$ cat src/rtl/spi_regbank_pkg.sv
// Shared definitions for the SPI register bank: FSM state encoding, R/W bit
// values and the frame length helper.
package spi_regbank_pkg;

  typedef logic [2:0] state_t;

  localparam state_t ST_IDLE = 3'd0;
  localparam state_t ST_CMD  = 3'd1;
  localparam state_t ST_ADDR = 3'd2;
  localparam state_t ST_DATA = 3'd3;
  localparam state_t ST_DONE = 3'd4;

  localparam logic RW_WRITE = 1'b1;
  localparam logic RW_READ  = 1'b0;

  function automatic int frame_len(input int addr_w, input int data_w);
    return 1 + addr_w + data_w;
  endfunction

endpackage

$ cat src/rtl/spi_sync_edge.sv
// Multi-flop synchroniser for one asynchronous input, with level and
// single-cycle rise/fall indications on the synchronised value.
module spi_sync_edge #(
  parameter int   STAGES    = 2,
  parameter logic RESET_VAL = 1'b0
) (
  input  logic clk,
  input  logic rst_n,
  input  logic din,
  output logic level,
  output logic rise,
  output logic fall
);

  logic [STAGES-1:0] chain;
  logic              prev;

  always_ff @(posedge clk or negedge rst_n) begin
    if (!rst_n) begin
      chain <= {STAGES{RESET_VAL}};
      prev  <= RESET_VAL;
    end else begin
      chain <= {chain[STAGES-2:0], din};
      prev  <= chain[STAGES-1];
    end
  end

  assign level = chain[STAGES-1];
  assign rise  = level & ~prev;
  assign fall  = ~level & prev;

endmodule

$ cat src/rtl/spi_regbank.sv
// Mode-0 SPI slave owning NUM_REGS registers: framed writes commit on chip-select
// release, reads stream the addressed register out on cipo.
module spi_regbank
  import spi_regbank_pkg::*;
#(
  parameter int ADDR_W      = 7,
  parameter int DATA_W      = 8,
  parameter int NUM_REGS    = 5,
  parameter int SYNC_STAGES = 2
) (
  input  logic                       clk,
  input  logic                       rst_n,
  input  logic                       sclk,
  input  logic                       copi,
  input  logic                       ncs,
  output logic                       cipo,
  output logic                       cipo_oe,
  output logic [NUM_REGS*DATA_W-1:0] regs_flat,
  output logic                       wr_strobe,
  output logic [ADDR_W-1:0]          wr_addr,
  output logic                       frame_err
);

  localparam int FRAME = frame_len(ADDR_W, DATA_W);
  localparam int CNT_W = $clog2(FRAME + 1);
  localparam int AW1   = ADDR_W + 1;
  localparam logic [CNT_W-1:0] CNT_ONE      = CNT_W'(1);
  localparam logic [CNT_W-1:0] CNT_ADDR_END = CNT_W'(1 + ADDR_W);
  localparam logic [CNT_W-1:0] CNT_FRAME    = CNT_W'(FRAME);
  localparam logic [AW1-1:0]   REGS_LIM     = AW1'(NUM_REGS);

  logic sclk_lvl, sclk_rise, sclk_fall;
  logic copi_lvl, copi_rise, copi_fall;
  logic ncs_lvl, ncs_rise, ncs_fall;
  logic unused_sync;

  spi_sync_edge #(.STAGES(SYNC_STAGES), .RESET_VAL(1'b0)) u_sync_sclk (
    .clk(clk), .rst_n(rst_n), .din(sclk), .level(sclk_lvl), .rise(sclk_rise), .fall(sclk_fall));
  spi_sync_edge #(.STAGES(SYNC_STAGES), .RESET_VAL(1'b0)) u_sync_copi (
    .clk(clk), .rst_n(rst_n), .din(copi), .level(copi_lvl), .rise(copi_rise), .fall(copi_fall));
  // Chip select resets to its inactive level so reset never looks like a frame start
  spi_sync_edge #(.STAGES(SYNC_STAGES), .RESET_VAL(1'b1)) u_sync_ncs (
    .clk(clk), .rst_n(rst_n), .din(ncs), .level(ncs_lvl), .rise(ncs_rise), .fall(ncs_fall));

  assign unused_sync = ^{sclk_lvl, copi_rise, copi_fall, ncs_fall};

  state_t             state;
  logic [CNT_W-1:0]   bit_cnt;
  logic [CNT_W-1:0]   cnt_next;
  logic [FRAME-1:0]   shift_in;
  logic               overrun;
  logic [DATA_W-1:0]  out_sh;
  logic [DATA_W-1:0]  regs [NUM_REGS];
  logic [DATA_W-1:0]  rd_data;

  logic              fr_rw;
  logic [ADDR_W-1:0] fr_addr;
  logic [DATA_W-1:0] fr_data;
  logic              fr_in_range;
  logic              frame_ok;
  logic              commit;
  logic [ADDR_W-1:0] ld_addr;
  logic              ld_rw;
  logic              ld_in_range;

  assign cnt_next    = bit_cnt + CNT_ONE;
  assign fr_rw       = shift_in[FRAME-1];
  assign fr_addr     = shift_in[DATA_W +: ADDR_W];
  assign fr_data     = shift_in[DATA_W-1:0];
  assign fr_in_range = {1'b0, fr_addr} < REGS_LIM;
  assign frame_ok    = (state != ST_IDLE) && (bit_cnt == CNT_FRAME) && !overrun;
  assign commit      = ncs_rise && frame_ok && (fr_rw == RW_WRITE) && fr_in_range;

  // While the address has just completed, its bits sit at the bottom of shift_in
  assign ld_addr     = shift_in[ADDR_W-1:0];
  assign ld_rw       = shift_in[ADDR_W];
  assign ld_in_range = {1'b0, ld_addr} < REGS_LIM;

  always_comb begin
    rd_data = '0;
    for (int i = 0; i < NUM_REGS; i++) begin
      if (ld_addr == ADDR_W'(i)) rd_data = regs[i];
    end
  end

  always_ff @(posedge clk or negedge rst_n) begin
    if (!rst_n) begin
      state     <= ST_IDLE;
      bit_cnt   <= '0;
      shift_in  <= '0;
      overrun   <= 1'b0;
      out_sh    <= '0;
      wr_strobe <= 1'b0;
      wr_addr   <= '0;
      frame_err <= 1'b0;
    end else begin
      wr_strobe <= 1'b0;
      if (ncs_rise) begin
        state <= ST_IDLE;
        if (state != ST_IDLE) begin
          if (!frame_ok) begin
            frame_err <= 1'b1;
          end else if (fr_rw == RW_WRITE) begin
            if (fr_in_range) begin
              wr_strobe <= 1'b1;
              wr_addr   <= fr_addr;
            end else begin
              frame_err <= 1'b1;
            end
          end
        end
      end else if (state == ST_IDLE) begin
        if (!ncs_lvl) begin
          state    <= ST_CMD;
          bit_cnt  <= '0;
          shift_in <= '0;
          overrun  <= 1'b0;
          out_sh   <= '0;
        end
      end else if (sclk_rise) begin
        if (bit_cnt == CNT_FRAME) begin
          overrun <= 1'b1;
        end else begin
          shift_in <= {shift_in[FRAME-2:0], copi_lvl};
          bit_cnt  <= cnt_next;
          if (cnt_next == CNT_FRAME)         state <= ST_DONE;
          else if (cnt_next == CNT_ADDR_END) state <= ST_DATA;
          else if (cnt_next == CNT_ONE)      state <= ST_ADDR;
        end
      end else if (sclk_fall && (state == ST_DATA)) begin
        if (bit_cnt == CNT_ADDR_END) begin
          if (ld_rw == RW_READ) begin
            out_sh <= ld_in_range ? rd_data : '0;
            if (!ld_in_range) frame_err <= 1'b1;
          end
        end else begin
          out_sh <= {out_sh[DATA_W-2:0], 1'b0};
        end
      end
    end
  end

  always_ff @(posedge clk or negedge rst_n) begin
    if (!rst_n) begin
      for (int i = 0; i < NUM_REGS; i++) regs[i] <= '0;
    end else if (commit) begin
      for (int i = 0; i < NUM_REGS; i++) begin
        if (fr_addr == ADDR_W'(i)) regs[i] <= fr_data;
      end
    end
  end

  for (genvar g = 0; g < NUM_REGS; g++) begin : g_flat
    assign regs_flat[g*DATA_W +: DATA_W] = regs[g];
  end

  assign cipo_oe = ~ncs_lvl;
  assign cipo    = (!ncs_lvl && (state == ST_DATA || state == ST_DONE)) ? out_sh[DATA_W-1] : 1'b0;

endmodule
$ cat config.mk
export PLATFORM = ihp-sg13g2
export DESIGN_NAME = spi_regbank
export DESIGN_NICKNAME = d
export VERILOG_FILES = /design/src/rtl/spi_regbank_pkg.sv /design/src/rtl/spi_sync_edge.sv /design/src/rtl/spi_regbank.sv
export SDC_FILE = /design/constraint.sdc
export NUM_CORES = 1
export LEC_CHECK = 0
export CAP_MARGIN = 20
export CORE_MARGIN = 22
export CORE_UTILIZATION = 25
export CTS_CLUSTER_SIZE = 7
export DETAILED_ROUTE_END_ITERATION = 10
export DONT_BUFFER_PORTS = 1
export SYNTH_ARGS = -nofsm -noshare
export SYNTH_HDL_FRONTEND = slang
export SYNTH_SLANG_ARGS = --single-unit
$ cat constraint.sdc
create_clock -name clk -period 1.65 [get_ports clk]
set_input_delay 0.0825 -clock clk [delete_from_list [all_inputs] [get_ports clk]]
set_output_delay 0.0825 -clock clk [all_outputs]
set_load 0.01 [all_outputs]
==> qor.yml, run 1 <==
portBuffers: 0
synth-seq-cells: 90
slew_headroom_pct: 87.83
clkPwrFrac_pct: 33.1
diodes: 0
netlist_top_cells_area: "dfrbpq_1, mux2_1, nand2_1"
skew_ns: 0.01355
synth_top_area_share_pct: 57.79
cp_data_required_time_ns: 1.82
synth_flop_cell: "dfrbpq_1"
clkLatencyLatePin_ns: 0.30
ys_types: 29
tightest_slew_ns: 0.3051
netSwitchingPower_mw: 1.479
power_frac_comb_pct: 15.7
worst_setup_path_start_kind: "register"
vias: 2857
synth_most_common_cell: "dfrbpq_1"
root_buffer: "buf_8"
outcome: "finished with violations"
drtIter0Drc: 112
grt_max_degree: 87
timing_hold_violations_final: 83
h-tree-depth: 4
fin_crit_ns: 1.547
num_rows: 46
core_area_um2: 30300
switching_share_pct: 22.80
hold_ws_ns: -0.07561
p_seq_share_pct: 51.1
firstDrtPassIters: 4
drive_gt1_share_pct: 6.420
fp.dieW_um: 218.7
synthCells: 375
die-area_um2: 47830
cp.arrival_ns: 1.72
cts_setup_buffers: 0
area_delta_synth_final_pct: 11.27
tap_cells: 0
synth_top_area_cell: "dfrbpq_1"
critPathMaxFanout: 8
antenna_left: 0
fmax_mhz: 646.6
drc_errors: 0
syn-cell-area_um2: 7630
viasPerCell: 7.054
cts_inserted_buffers: 17
grt_usage_pct: 4.187
io_pins: 56
grt_pass1_wl_um: 22100
min_period_over_period_pct: 93.73
setup_ws_ns: 0.1034
die_y_um: 218.7
nets: 406
hpwl_um: 11100
vdd_drop_max_uv: 5157
cap_violations: 0
max_stage_delay_ns: 0.37
syn-num-nets: 380
path_clk_slew_ns: 0.03
drv_fanout: 1
grt_setup_unrepaired: "false"
place_congestion: 0.5208
synth.top_cells.by_count: "dfrbpq_1, mux2_1, nand2_1"
routed_wl_um: 14710
violations: "hold timing, fanout limit"
syn_area_per_cell_um2: 20.35
grt_pass1_vias: 2923
cts_sinks: 90
seq_area_frac_synth_pct: 57.79
power_leakage_nw: 1412
setup_tns_ns: 0
antenna_found_initial: 0
slew_viol_final: 0
overflow: 0
setup_viol: 0
cts_tree: "done"
crit_type: "register to register"
post_drt_wl_per_cell_um: 36.33
yosysWarnings: 1
min_path_type: "input port to asynchronous set/reset pin"
worst_path_max_delay_cell: "and4_1"
preCtsSetupSlack_ns: 0.08024
clockBufferDepth: 2
p_per_area_nw_per_um2: 764.1
crit_chain: "or4_1 > or2_1 > nor3_1 > and4_1 > mux2_1"
critPathCaptureType: "register"
initial_core_util_pct: 25.18
p_int_mw: 5.007
-- per-stage QoR --
| step | hold slack (ns) | cells | total power, mW | cell area (um^2) | util, % |
|---|---|---|---|---|---|
| 6_report | -0.07561 | 405 | 6.487 | 8490 | 28.02 |
| 5_1_grt | 0.007065 | 405 | 6.703 | 8490 | 28.02 |
| 4_1_cts | 0.01840 | 404 | 6.504 | 8471 | 27.96 |
| 3_5_place_dp | 0.1150 | 377 | 4.346 | 7624 | 25.16 |
| 3_3_place_gp | 0.1151 | 377 | 4.317 | 7624 | 25.16 |
| 2_1_floorplan | 0.1147 | 375 | 4.071 | 7630 | - |
-- layout make-up --
class / instances / area (um^2)
clock inverter: 6 / 32.66
sequential: 90 / 4409
inverter: 15 / 81.65
fill: 1981 / 21810
clock buffer: 17 / 749.3
multi-input combinational: 242 / 2908
timing repair buffer: 35 / 308.4
-- metal layers --
layer	wire, um	GRT usage (%)	up-vias
Metal1	-	-	1460
Metal2	8130	10.44	1350
Metal3	6376	6.567	47
Metal4	207	0.1951	0
Metal5	0	0	-
-- registers in the layout, summed over array words and instances, names as in the netlist --
signal and flops:
regs_flat 40, shift_in 16, out_sh 8, wr_addr 7
bit_cnt 5, state 3, u_sync_copi.chain 2, u_sync_ncs.chain 2
u_sync_sclk.chain 2, frame_err 1, overrun 1, u_sync_ncs.prev 1
u_sync_sclk.prev 1, wr_strobe 1
-- final timing paths --
check / start / endpoint / slack [ns] / cells past startpoint
worst max-delay path: bit_cnt[1] / regs_flat[15] / 0.10 / 5
worst min-delay path: rst_n / shift_in[11] / -0.08 / 0
worst max register to register: bit_cnt[1] / regs_flat[15] / 0.10 / 5
worst min register to register: u_sync_copi.chain[0] / u_sync_copi.chain[1] / 0.19 / 0
max in group asynchronous: rst_n / wr_addr[4] / 1.26 / 1
min in group clk: sclk / u_sync_sclk.chain[0] / 0.18 / 1
-- power by group through the flow --
stage | clock (mW) | combinational, mW | sequential (mW)
2_1_floorplan | 0 | 0.795 | 3.28
3_3_place_gp | 0 | 0.979 | 3.34
3_5_place_dp | 0 | 0.999 | 3.35
4_1_cts | 2.17 | 1.01 | 3.32
5_1_grt | 2.25 | 1.11 | 3.34
6_report | 2.15 | 1.02 | 3.32
-- cell usage in the layout (no fill, tap or decap), types with 7 or more instances in the layout --
cell type / count
nor2_1: 8
mux2_1: 61
o21ai_1: 28
nand2_1: 42
a21o_1: 15
inv_1: 21
buf_1: 25
dfrbpq_1: 90
nor2b_1: 10
nor3_1: 11
a21oi_1: 7
nand3_1: 9
a221oi_1: 14
buf_16: 16
-- critical path: cells and delay by family (launching register included) --
kind | cells | cell delay, ns
and+or+nand+nor | 4 | 0.98
muxes | 1 | 0.21
DFF | 1 | 0.22
-- cells by family after synthesis --
| family | Yosys count | synth area share (%) |
|---|---|---|
| flops | 90 | 57.79 |
| mux | 61 | 14.51 |
| buf+inv | 43 | 4.090 |
| simple gates | 112 | 13.58 |
| compound gates | 69 | 10.03 |
-- repair_timing --
| item | CTS | global route |
|---|---|---|
| hold buffers | 4 | 1 |
| resized for setup | 0 | 1 |
| hold endpoints to repair | 8 | 2 |
| endpoints found under the setup margin | 0 | 7 |
Power figures use the tool's default switching activity.
==> run 2, diff against run 1 <==
--- a/config.mk
+++ b/config.mk
@@ -5,6 +5,7 @@
 export SDC_FILE = /design/constraint.sdc
 export NUM_CORES = 1
 export LEC_CHECK = 0
+export ABC_AREA = 1
 export CAP_MARGIN = 20
 export CORE_MARGIN = 22
 export CORE_UTILIZATION = 25
==> run 2 against run 1 <==
Against the previous run:
- the flow finishes with violations (fanout limit)
- clock skew shrank 0.0094 ns
- count of clock-buffer cells in the layout unchanged
- die area is essentially flat
- combinational power barely moved
- clock power is essentially flat
- sequential power grew 3%
- non-clock buffer count rose by 18
- global-route usage increased by 0.46 points
- sequential share of layout area fell by 1.3 points
- via count grew 19%
- final cell count increased by 37%
- critical endpoint is now bit_cnt[4]
- largest cell class unchanged
==> qor.yml, run 2 <==
drive_gt1_share_pct: 6.691  # +0.27 points
crit_type: "register to register"
critPathCaptureType: "register"
metal3_usage_pct: 7.763  # +1.2 points
cts_sinks: 90  # unchanged
preCtsSetupSlack_ns: 0.1395  # +0.05925 ns
post_drt_wl_per_cell_um: 30.01  # -17%
clockBufferDepth: 2  # unchanged
violations: "fanout limit"
p_per_area_nw_per_um2: 757.3  # -0.89%
critPathMaxFanout: 8  # unchanged
reg2reg_to: "bit_cnt[4]"
tightest_slew_ns: 0.3626  # +0.05754 ns
drv_fanout: 1  # unchanged
slew_headroom_pct: 85.54  # -2.3 points
overflow: 0  # unchanged
wl_metal4_um: 312  # +51%
grt-busiest-layer: "Metal2"
ys_types: 25  # -14%
slew_viol_final: 0  # unchanged
outcome: "finished with violations"
yosysWarnings: 1  # unchanged
area_delta_synth_final_pct: 14.08
grt_usage_pct: 4.650  # +0.46 points
portBuffers: 0  # unchanged
setup_viol: 0  # unchanged
synthCells: 491  # +31%
seq_area_frac_synth_pct: 57.80  # about the same
grt_pass1_vias: 3341  # +14%
crit_chain: "inv_4 > nand2_1 > buf_1 > nand2_1 > nand2_1 > and2_1 > nand2_1 > nor2_2 > buf_1 > nand2_1 > o21ai_1"
max_stage_delay_ns: 0.20  # -0.17 ns
cts_tree: "done"
vias: 3402  # +19%
diodes: 0  # unchanged
synth-seq-cells: 90  # unchanged
most-common-layout-cells: "nand2_1, dfrbpq_1, nor2_1"
skew_ns: 0.004188  # -0.009365 ns
rr_worst_depth: 11  # +6
cp.arrival_ns: 1.61  # -0.11 ns
wl_metal3_um: 7740  # +21%
netlist_top_cells_area: "dfrbpq_1, nand2_1, nor2_1"
power.total_mw: 6.590  # +1.6%
synth_flop_cell: "dfrbpq_1"
netSwitchingPower_mw: 1.564  # +5.7%
power_frac_comb_pct: 15.7  # about the same
routed_wl_um: 16600  # +13%
whs_path_depth: 1
wl_metal2_um: 8542  # +5.1%
timing_hold_violations_final: 0  # -100%
hpwl_um: 11800  # +6.3%
power_leakage_nw: 1385  # -1.9%
fmax_mhz: 691.6  # +7.0%
cp-startpoint: "u_sync_ncs.chain[1]"
die_y_um: 218.7  # about the same
syn_area_per_cell_um2: 15.54  # -24%
worst_path_max_delay_cell: "dfrbpq_1"
syn-cell-area_um2: 7628  # about the same
p_seq_share_pct: 51.9  # +0.8 points
drc_errors: 0  # unchanged
use_metal2_pct: 11.20  # +0.76 points
place_area_um2: 7675  # +0.67%
min_path_type: "input port to register"
core_area_um2: 30300  # unchanged
final_common_cell: "nand2_1"
antenna_found_initial: 0  # unchanged
drtIter0Drc: 99  # -12%
io_pins: 56  # unchanged
crit_end: "bit_cnt[4]"
fp.dieW_um: 218.7  # about the same
cts_inserted_buffers: 17  # unchanged
nets: 554  # +36%
path_clk_slew_ns: 0.03  # about the same
grt_pass1_wl_um: 24060  # +8.9%
finalInstanceArea_um2: 8702  # +2.5%
worstReg2RegStart: "u_sync_ncs.chain[1]"
die-area_um2: 47820  # about the same
vdd_drop_max_uv: 16620  # +220%
dp_cells: 505  # +34%
p_int_mw: 5.025  # +0.37%
syn-num-nets: 496  # +31%
cp_data_required_time_ns: 1.81  # about the same
clkPwrFrac_pct: 32.4  # -0.7 points
reg2reg_slack_ns: 0.20  # +0.10 ns
num_rows: 46  # unchanged
viasPerCell: 6.152  # -13%
synth_top_area_share_pct: 57.80  # about the same
cp_common_cell: "nand2_1"
final_core_util_pct: 28.72  # +0.70 points
root_buffer: "buf_8"
initial_core_util_pct: 25.18  # about the same
setup_tns_ns: 0  # unchanged
switching_share_pct: 23.73  # +0.93 points
grt_max_degree: 36  # -59%
worst_setup_path_start_kind: "register"
synth_top_area_cell: "dfrbpq_1"
clkLatencyLatePin_ns: 0.30  # about the same
firstDrtPassIters: 4  # unchanged
finalNonFillerCells: 553  # +37%
setup_ws_ns: 0.2041  # +0.1007 ns
tap_cells: 0  # unchanged
hold_ws_ns: 0.1837  # +0.2593 ns
antenna_left: 0  # unchanged
grt_util_metal4_pct: 0  # -0.20 points
fin_crit_ns: 1.446  # -0.1007 ns
synth.top_cells.by_count: "nand2_1, dfrbpq_1, nor2_1"
min_period_over_period_pct: 87.63  # -6.1 points
grt_setup_unrepaired: "false"
synth_most_common_cell: "nand2_1"
h-tree-depth: 4  # unchanged
cap_violations: 0  # unchanged
place_congestion: 0.5036  # -3.3%
largest_reg_flops: 40  # unchanged
## run 2: cell count changes in the layout (fill, tap and decap cells not counted), sizes merged, moves of 6 or more
cell,delta
a21oi,+14
mux2,-61
nor2b,+7
a21o,-15
buf,+16
nand4,+6
nand2,+99
nor2,+62
inv,+30
o21ai,+22
a221oi,-14
## run 2: kinds of logic after synthesis
kind of cell | share of synthesized area [%]
buf+inv | 5.519
flops | 57.80
simple gates | 27.81
compound gates | 8.871
## run 2: final cells by class
cell class              count  area (um^2)
clock inverters             6        32.66
flip-flops and latches     90         4409
inverters                  45        257.6
fillers                  2056        21600
clock buffers              17        749.3
multi-input cells         342         2798
repair buffers             53        455.4
## run 2: worst min-delay path by stage
| stage | startpoint | to | slack, ns |
|---|---|---|---|
| after global placement | copi | u_sync_copi.chain[0] | 0.12 |
| after CTS | copi | u_sync_copi.chain[0] | 0.17 |
| final | copi | u_sync_copi.chain[0] | 0.18 |
| after floorplan | copi | u_sync_copi.chain[0] | 0.11 |
| after global routing | copi | u_sync_copi.chain[0] | 0.17 |
| after detailed placement | copi | u_sync_copi.chain[0] | 0.12 |
## run 2: what timing repair did
item | in CTS | in global routing
setup buffers | 0 | 4
hold buffers | 7 | 0
gates resized for setup | 0 | 0
endpoints found under the setup margin | 0 | 3
hold endpoints to repair | 38 | 0
## run 2: layer usage
metal	vias up	part of all wire, %
Metal5	-	0
Metal4	0	1.9
Metal3	43	47
Metal2	1586	51
Metal1	1773	-
## run 2: power by group through the flow
stage	Combinational (mW)	Clock, mW	Sequential, mW
2_1_floorplan	0.717	0	3.39
3_3_place_gp	0.971	0	3.45
3_5_place_dp	0.976	0	3.45
4_1_cts	1.02	2.17	3.42
5_1_grt	1.17	2.25	3.44
6_report	1.03	2.13	3.42
## run 2: worst max-delay path, delay by kind of cell, from the launching register on
family / cells / cell delay, ns
buffers and inverters: 3 / 0.34
AO/OA/AOI/OAI: 1 / 0.06
flip-flops: 1 / 0.20
AND/OR/NAND/NOR: 7 / 0.71
